[config.mk]
export PLATFORM = asap7
export DESIGN_NAME = neuron_scan
export DESIGN_NICKNAME = d
export VERILOG_FILES = /design/src/rtl/neuron_scan.sv
export SDC_FILE = /design/constraint.sdc
export NUM_CORES = 1
export LEC_CHECK = 0
export BUFFER_PORTS_ARGS = -buffer_cell BUFx2_ASAP7_75t_R
export CAP_MARGIN = 20
export CORE_MARGIN = 0.75
export CORE_UTILIZATION = 45
export CORNER = TC
export CTS_CLUSTER_SIZE = 12
export DETAILED_ROUTE_END_ITERATION = 12
export PLACE_DENSITY = 0.68
export SYNTH_ARGS = -nofsm -noshare
export SYNTH_HDL_FRONTEND = slang
export SYNTH_SLANG_ARGS = --single-unit
[constraint.sdc]
# times in ps, capacitances in fF
create_clock -name clk -period 740 [get_ports clk]
set_input_delay 148 -clock clk [delete_from_list [all_inputs] [get_ports clk]]
set_output_delay 148 -clock clk [all_outputs]
set_load 2 [all_outputs]
[src/rtl/neuron_scan.sv]
// Timestep sweep sequencer: reads each neuron's amplitudes, decays them by shift,
// and compares the membrane value (A - B) against a threshold to produce spikes.
module neuron_scan #(
  parameter int NEURON_NO = 2**8,
  parameter int AMPL_WID  = 12,
  parameter int TAU_A_SH  = 4,
  parameter int TAU_B_SH  = 2,
  localparam int IDX_W    = $clog2(NEURON_NO)
) (
  input  logic                clk,
  input  logic                reset,
  input  logic                tick,
  input  logic [AMPL_WID-1:0] threshold,
  input  logic [AMPL_WID-1:0] ampl_a,
  input  logic [AMPL_WID-1:0] ampl_b,
  output logic                re,
  output logic [IDX_W-1:0]    rd_addr,
  output logic [IDX_W-1:0]    wr_addr,
  output logic [AMPL_WID-1:0] ker_a,
  output logic [AMPL_WID-1:0] ker_b,
  output logic                ker_valid,
  output logic                sp_out,
  output logic                busy,
  output logic                done,
  output logic [IDX_W:0]      spike_cnt,
  output logic                overrun
);

  typedef enum logic [1:0] {IDLE, SCAN, DRAIN} state_t;

  state_t              state, next_state;
  logic [IDX_W-1:0]    index;
  logic                drain_cnt;
  logic                p1_valid;
  logic [IDX_W-1:0]    p1_addr;
  logic [IDX_W:0]      acc;
  logic [AMPL_WID-1:0] ka_d, kb_d;
  logic [AMPL_WID:0]   v;
  logic                fire;
  logic                start;
  logic                last_drain;

  // The done cycle still counts as busy for tick purposes even though busy is low.
  assign start      = tick && !done;
  assign last_drain = (state == DRAIN) && drain_cnt;

  always_comb begin
    next_state = state;
    re         = 1'b0;
    rd_addr    = '0;
    busy       = 1'b0;
    case (state)
      IDLE: if (start) next_state = SCAN;
      SCAN: begin
        re      = 1'b1;
        rd_addr = index;
        busy    = 1'b1;
        if (index == '1) next_state = DRAIN;
      end
      DRAIN: begin
        busy = 1'b1;
        if (drain_cnt) next_state = IDLE;
      end
      default: next_state = IDLE;
    endcase
  end

  always_comb begin
    ka_d = ampl_a - (ampl_a >> TAU_A_SH);
    kb_d = ampl_b - (ampl_b >> TAU_B_SH);
    v    = {1'b0, ka_d} - {1'b0, kb_d};
    fire = !v[AMPL_WID] && (v[AMPL_WID-1:0] >= threshold);
  end

  always_ff @(posedge clk or negedge reset) begin
    if (!reset) begin
      state     <= IDLE;
      index     <= '0;
      drain_cnt <= 1'b0;
      overrun   <= 1'b0;
    end else begin
      state <= next_state;
      if (state == IDLE && start) index <= '0;
      else if (state == SCAN)     index <= index + IDX_W'(1);
      drain_cnt <= (state == DRAIN) ? !drain_cnt : 1'b0;
      if (tick && (state != IDLE || done)) overrun <= 1'b1;
    end
  end

  always_ff @(posedge clk or negedge reset) begin
    if (!reset) begin
      p1_valid  <= 1'b0;
      p1_addr   <= '0;
      ker_valid <= 1'b0;
      wr_addr   <= '0;
      ker_a     <= '0;
      ker_b     <= '0;
      sp_out    <= 1'b0;
    end else begin
      p1_valid  <= re;
      p1_addr   <= rd_addr;
      ker_valid <= p1_valid;
      wr_addr   <= p1_valid ? p1_addr : '0;
      ker_a     <= p1_valid ? ka_d : '0;
      ker_b     <= p1_valid ? kb_d : '0;
      sp_out    <= p1_valid && fire;
    end
  end

  // The final neuron's spike is folded in directly so spike_cnt is current when done pulses.
  always_ff @(posedge clk or negedge reset) begin
    if (!reset) begin
      acc       <= '0;
      spike_cnt <= '0;
      done      <= 1'b0;
    end else begin
      done <= last_drain;
      if (last_drain) begin
        spike_cnt <= acc + (IDX_W+1)'(sp_out);
        acc       <= '0;
      end else if (sp_out) begin
        acc <= acc + (IDX_W+1)'(1);
      end
    end
  end

endmodule

# Word level (Yosys, flattened, before mapping)
# Cells that the tools add are included.
# Widths: inputs -> output; s select.
[totals]
reg_bits = 74
word_cells = 58
[classes]
add_sub_neg = 6
order_cmp = 1
eq_ne = 6
mux = 15
n_reduce_logical = 16
[ops]
columns = ["cell", "n"]
rows = [
  ["$mux 8", 4],
  ["$mux 12", 2],
  ["$mux 9", 2],
  ["$sub 12x12->13", 1],
  ["$ge 12x12->1", 1],
  ["$sub 12x10->12", 1],
  ["$sub 12x8->12", 1],
  ["$add 9x1->9", 1],
  ["$add 9x1->9 const B", 1],
  ["$add 8x1->8 const B", 1],
  ["$eq 8x8->1 const B", 1],
  ["$logic_and 1x1->1", 6],
  ["$mux 2", 3],
  ["$ne 2x2->1 const B", 3],
  ["$pmux 2 s3", 1],
  ["$reduce_bool 2->1", 3],
  ["$logic_not 1->1", 3],
  ["$mux 1", 3],
  ["$reduce_and 3->1", 1],
  ["$eq 2x1->1 const B", 1],
  ["$eq 2x2->1 const B", 1],
  ["$logic_not 2->1", 1],
  ["$reduce_or 2->1", 1],
  ["$logic_or 1x1->1", 1],
]

# Depth between registers and ports, before layout
# Gate-level depths: netlist of the first run.
[depth]
ltp_word = 5
depth_mapped = 20
depth_no_buf = 20

# Least setup slack after synthesis of the first run
# Ideal clock, no wire load.
[synth_path]
path_kind = "input to register"
startpoint = "input port ampl_b[2]"
endpoint = "register sp_out"
setup_ps = 8.4
t_arrival_ps = 723.1
setup_slack_ps = 8.5
cell_stages = 20
cell_sequence = "BUFx6f AND2x2 FAx1 INVx1 FAx1 INVx1 FAx1 OA21x2 OA21x2 AO221x1 MAJx2 MAJx2 INVx1 MAJx2 MAJx2 MAJx2 MAJx2 MAJx2 MAJx2 AO21x2"
[synth_via]
elab_chain_cells = 5
elab_cells_between_ends = 6
cone_classes = "add/sub: 2; order compare: 1; reduce/logical: 3"
[synth_rtl]
columns = ["element", "line", "text"]
rows = [
  ["from (decl)", "15", "input logic [AMPL_WID-1:0] ampl_b,"],
  ["$sub 12x10->12 *", "70", "kb_d = ampl_b - (ampl_b >> TAU_B_SH);"],
  ["$sub 12x12->13 *", "71", "v = {1'b0, ka_d} - {1'b0, kb_d};"],
  ["$ge 12x12->1 or $logic_not 1->1 (tied branches)", "72", "fire = !v[AMPL_WID] && (v[AMPL_WID-1:0] >= threshold);"],
  ["$logic_and 1x1->1 *", "72", ""],
  ["$logic_and 1x1->1 *", "106", "sp_out <= p1_valid && fire;"],
  ["to (signal assigned)", "106", ""],
  ["to (decl)", "22", "output logic sp_out,"],
]
# Every way passes the cells marked *; elsewhere a longest branch is shown, timed or not.
# A chain may end at the register's enable or synchronous reset.

# Final worst setup path of the first run
[layout_path]
startpoint = "input port ampl_a[4]"
endpoint = "register sp_out"
[layout_via]
elab_chain_cells = 5
elab_cells_between_ends = 6
cone_classes = "add/sub: 2; order compare: 1; reduce/logical: 3"
[layout_rtl]
columns = ["element", "line", "text"]
rows = [
  ["from (decl)", "14", "input logic [AMPL_WID-1:0] ampl_a,"],
  ["$sub 12x8->12 *", "69", "ka_d = ampl_a - (ampl_a >> TAU_A_SH);"],
  ["$sub 12x12->13 *", "71", ""],
  ["$ge 12x12->1 or $logic_not 1->1 (tied branches)", "72", ""],
  ["$logic_and 1x1->1 *", "72", ""],
  ["$logic_and 1x1->1 *", "106", ""],
]
# Marked as above.

==> run metrics, run 1 <==
run status finished, final reports clean; drt wl/cell around 1.7 um; Hold-fix buffers, CTS 0; DRC violations left 0; placed wire-length estimate 1150 um; Pleak 59.7 nW; Worst-path clk slew 24 ps; setup ws final 64.9 ps; DP Area 89.1 um2; cell family with most CP delay adder cells; core area 170 um2; final setup vio count 0; Seq/Total Area, Yosys 35.9%; CP endpoint kind flip-flop; DRC marker count from the first detailed-route iteration between 100 and 150; die width around 15 um; Resized cells post-CTS 0; routability congestion estimate 0.565; Fin. Hold Viols 0; drt total wl 1430 um; Distinct cells, synth 43; design area 90.8 um2; max-cap viol count 0; Nets slightly below 800; register bit count reported by yosys 74; TNS Setup 0 ps; Sink Count 74; Worst setup SP type input pin; crit-path max FO 7; Worst-Margin Slew about 260 ps; total power 0.000423 W; CTS tree built; Crit Path Category input pin to flip-flop; io pins 94; pre-CTS WS 1.41 ps; top-count cell post-synth INVx1; synthesized cell area between 70 and 80 um2; CP required 795 ps; top cells by area, synth DFFASRHQNx1 (36%), XNOR2x2 (5.3%), INVx1 (5.3%), AND2x2 (5.3%), AO21x1 (3.6%); grt ovf 0; GRT Total Usage 8.29%; Synth async-reset ratio 100%; CP peak stage delay 60 ps; VDD IR max approximately 1400 uV; DRT M2 WL around 500 um; Cell Chain, Critical Path BUFx2 > INVx3 > NOR2x1 > FAx1 > BUFx3 > FAx1 > INVx1 > FAx1 > OA21x2 > OA21x2 > AO221x1 > MAJx2 > MAJx2 > INVx1 > MAJx2 > MAJx2 > MAJx2 > MAJx2 > MAJx2 > MAJx2 > AO21x2; maximum clock rate between 1000 and 1500 MHz; Most used DFF post-synth DFFASRHQNx1; H-tree levels 3; root buffer cell BUFx4; Gate Count Post-Synth just under 600; crit-path most repeated cell MAJx2; Site Rows 48; CTS buffer count 9; filler cell count in the final layout 919; PD cells 4660 nW/um2; WL M3 slightly below 800 um; min Tclk post-route ~680 ps; Max Slew Vio Count 0; share of layout cells above drive strength 1 36.8%; synthesis warning total 1; vias post-DR 5549; drt pass-1 iters 3; Die Span Y around 15 um; total die area between 200 and 250 um2; Final Core Density 53.4%; diodes inserted 0; Skew-Pair Late Insertion Delay 62 ps; Clock Tree Buf Depth 2; RSZ-0062 raised after global routing no; Buf/Inv on CP 5; Avg Cell Area, Syn approximately 0.13 um2; Area Overhead vs Synth 16.4%; antenna viol nets, final 0; I/O Buffers 93; first-pass GRT wire length between 2000 and 2500 um; Vias/cell between 6 and 7; largest net degree at the start of global routing 75; Commonest cells post-synth INVx1 (95), DFFASRHQNx1 (74), AND2x2 (47), AO21x1 (32); ratio of final minimum period to clock period 91.2%; Synth area leader DFFASRHQNx1; top-area cell type share of the netlist area 35.9%; worst relative slew slack 19.9%; setup bufs post-CTS 0; effective utilization at floorplan between 40% and 50%; critical path's slowest cell FAx1; vias in the first global route 5325; skew final 4.42 ps; worst hold path type flip-flop to flip-flop; M4 wire len approximately 98 um; WP data arrival 730 ps
-- layout make-up --
type,count,area [um2],share of cell area [%]
tap,96,2.80,3.08
multi-input combinational,379,43.4,47.8
inverter,98,4.34,4.78
clock buffer,13,1.55,1.70
timing repair buffer,98,7.22,7.94
sequential,74,28.1,30.9
tie,74,3.24,3.56
clock inverter,3,0.248,0.273
-- cells by family after synthesis --
logic type	after synthesis	share of synthesized area, %
AOI/OAI and AO/OA	121	19.5
DFF	74	35.9
and+or+nand+nor	193	23.0
adders and majority gates	23	4.43
buffers and inverters	125	8.40
xor gates and xnor gates	42	8.67
other	1	0.0560
-- routing by layer --
metal / part of all wire (%) / GRT usage (%)
M7: 0 / 0
M6: 0 / 0
M5: 4.1 / 2.71
M4: 6.9 / 1.70
M3: 54 / 18.3
M2: 35 / 17.4
-- per-stage QoR --
step / cells / hold slack (ps)
detailed placement: 819 / 53.6
floorplan: 652 / 53.1
CTS: 835 / 49.5
global placement: 819 / 53.2
finish: 835 / 48.1
global route: 835 / 51.5
-- power breakdown --
group	leakage (nW)	internal, W	switching [W]	total (W)
clock network	2.21	0.0000395	0.0000397	0.0000793
logic	45.4	0.000104	0.0000948	0.000199
registers	12.1	0.000127	0.0000175	0.000145
total	59.7	0.000271	0.000152	0.000423
-- cell usage in the layout (no fill, tap or decap), types with 3 or more instances in the layout --
cell type and count:
INVx1 95, BUFx2 94, DFFASRHQNx1 74, TIEHIx1 74, AND2x2 47, AO21x1 32
OR3x1 28, AND3x1 28, XNOR2x2 26, NOR2x1 25, NAND2x1 20, OA21x2 17
MAJx2 17, XOR2x2 14, AO221x1 13, OA211x2 12, OAI21x1 11, AND4x1 11
OR2x2 9, OR4x1 9, BUFx4 9, OR5x1 8, FAx1 6, AO32x1 5
AOI211x1 5, NAND3x1 5, BUFx3 5, AO31x2 4, AO22x1 4, AOI221x1 4
AOI21x1 4, NOR3x1 3, AO211x2 3
-- registers in the layout, indices dropped and copies added (netlist names) --
| register | flops |
|---|---|
| overrun | 1 |
| p1_valid | 1 |
| index | 8 |
| ker_a | 12 |
| drain_cnt | 1 |
| acc | 9 |
| done | 1 |
| p1_addr | 8 |
| spike_cnt | 9 |
| wr_addr | 8 |
| ker_valid | 1 |
| sp_out | 1 |
| state | 2 |
| ker_b | 12 |
-- final timing paths --
check                             end       start  depth (start not counted)  slack (ps)
setup / recovery               sp_out   ampl_a[4]                         21          65
hold / removal             wr_addr[0]  p1_addr[0]                          1          48
setup reg to reg               sp_out    p1_valid                          4         382
hold reg to reg            wr_addr[0]  p1_addr[0]                          1          48
max in group asynchronous    ker_a[4]       reset                          2         541
min in group asynchronous  wr_addr[4]       reset                          2         125
(Power assumes the default switching activity.)
==> inputs of run 2 (changes only) <==
--- a/config.mk
+++ b/config.mk
@@ -12,7 +12,8 @@
 export CORNER = TC
 export CTS_CLUSTER_SIZE = 12
 export DETAILED_ROUTE_END_ITERATION = 12
-export PLACE_DENSITY = 0.68
+export PLACE_DENSITY_LB_ADDON = 0.2
+export SETUP_SLACK_MARGIN = 10.0
 export SYNTH_ARGS = -nofsm -noshare
 export SYNTH_HDL_FRONTEND = slang
 export SYNTH_SLANG_ARGS = --single-unit
==> run metrics, run 2 (same netlist as run 1, synthesis figures left out) <==
pre-CTS WS -32.7 ps (-34.1 ps); vias in the first global route 5220 (-2.0%); I/O Buffers 93 (unchanged); GRT Total Usage 8.25% (-0.043 points); Pleak 60.1 nW (+0.72%); Worst-path clk slew 25 ps (about the same); CP endpoint kind flip-flop; commonest cells after routing, fill and taps aside INVx1 (95), BUFx2 (93), DFFASRHQNx1 (74), TIEHIx1 (74), AND2x2 (46); root buffer cell BUFx4; skew final 4.28 ps (-0.144 ps); H-tree levels 3 (unchanged); drt total wl 1420 um (-0.56%); vias post-DR 5516 (-0.59%); Final Core Density 53.6% (+0.18 points); Sink Count 74 (unchanged); maximum clock rate 1430 MHz (-3.2%); Hold-fix buffers, CTS 0 (unchanged); Area Overhead vs Synth 16.8%; Skew-Pair Late Insertion Delay 63 ps (about the same); register area 28.1 um2 (unchanged); Nets 781 (+0.26%); Max Slew Vio Count 0 (unchanged); Vias/cell 6.59 (-0.83%); VDD IR max 1490 uV (+10%); antenna viol nets, final 0 (unchanged); core area 170 um2 (unchanged); CTS buffer count 9 (unchanged); PD cells 4680 nW/um2 (+0.33%); M4 wire len 101 um (+3.1%); RSZ-0062 raised after global routing no; FF-to-FF setup slack 388 ps (+7 ps); worst relative slew slack 27.2% (+7.3 points); WP data arrival 754 ps (+24 ps); largest net degree at the start of global routing 75 (unchanged); first-pass GRT wire length 2330 um (-1.1%); setup bufs post-CTS 0 (unchanged); min Tclk post-route 697 ps (+22.1 ps); Worst setup SP type input pin; grt ovf 0 (unchanged); most common cell after layout, fill and taps aside INVx1; CP required 797 ps (+2 ps); final setup vio count 0 (unchanged); Worst-Margin Slew 233 ps (-23.4 ps); design area 91.2 um2 (+0.34%); share of layout cells above drive strength 1 37.0% (+0.17 points); worst hold path type flip-flop to flip-flop; area of the multi-input gates 43.5 um2 (+0.13%); Fin. Hold Viols 0 (unchanged); CTS tree built; DP Area 89.3 um2 (+0.26%); Regs by FF count ker_a (12), ker_b (12); routability congestion estimate 0.570 (+0.94%); io pins 94 (unchanged); placed wire-length estimate 1130 um (-0.99%); crit-path max FO 3 (-4); ratio of final minimum period to clock period 94.2% (+3.0 points); total die area 215 um2 (unchanged); drt wl/cell 1.70 um (-0.80%); Site Rows 48 (unchanged); Die Span Y 14.7 um (unchanged); Crit Path Category input pin to flip-flop; run status finished, final reports clean; max-cap viol count 0 (unchanged); DRT M2 WL 517 um (+3.4%); effective utilization at floorplan 45.9% (unchanged); diodes inserted 0 (unchanged); DRC marker count from the first detailed-route iteration 119 (-18%); Clock Tree Buf Depth 2 (unchanged); Resized cells post-CTS 0 (unchanged); filler cell count in the final layout 917 (-0.22%); DRC violations left 0 (unchanged); WL M3 750 um (-2.6%); drt pass-1 iters 3 (unchanged); setup ws final 42.8 ps (-22.1 ps); die width 14.7 um (unchanged)
run 2: cell type report:
type / instances / area share (%)
tie cells: 74 / 3.55
well taps: 96 / 3.07
clock inverters: 4 / 0.432
flip-flops and latches: 74 / 30.8
inverters: 98 / 4.77
clock buffers: 12 / 1.62
multi-input cells: 379 / 47.7
repair buffers: 100 / 8.11
run 2: path summary, 6_finish.rpt:
check | start | end | cells after the start
max | ampl_a[4] | sp_out | 20
min | p1_addr[5] | wr_addr[5] | 1
max reg2reg | p1_valid | sp_out | 4
min reg2reg | p1_addr[5] | wr_addr[5] | 1
max in group asynchronous | reset | ker_a[7] | 2
min in group asynchronous | reset | wr_addr[3] | 2
run 2: layer usage:
layer	GRT usage, %	up-vias	part of all wire (%)
M1	-	2189	-
M6	0	0	0
M7	0	-	0
M3	18.0	249	53
M5	2.46	0	3.5
M4	2.13	55	7.1
M2	17.4	3023	36
run 2: through the flow:
stage | total power, W | hold slack (ps) | TNS [ps] | instances
3_5_place_dp | 0.000347 | 53.4 | -32.7 | 821
5_1_grt | 0.000443 | 50.9 | 0 | 837
6_report | 0.000426 | 50.6 | 0 | 837
4_1_cts | 0.000428 | 50.8 | 0 | 837
3_3_place_gp | 0.000345 | 53.3 | -27.6 | 821
2_1_floorplan | 0.000310 | 53.1 | 0 | 652
run 2: power breakdown:
part           internal [W]  switching [W]   total, W
logic              0.000105      0.0000943   0.000199
registers          0.000127      0.0000172   0.000144
clock network     0.0000395      0.0000434  0.0000829
total              0.000271       0.000155   0.000426
run 2: worst max-delay path, stage by stage:
cell and delay [ps]:
BUFx2 18, INVx3 8, NOR2x1 14, FAx1 104, FAx1 48, INVx1 23, FAx1 59, OA21x2 34
OA21x2 21, AO221x1 24, MAJx2 24, MAJx2 23, INVx1 9, MAJx2 30, MAJx2 30, MAJx2 28
MAJx2 28, MAJx2 28, MAJx2 27, AO21x2 24
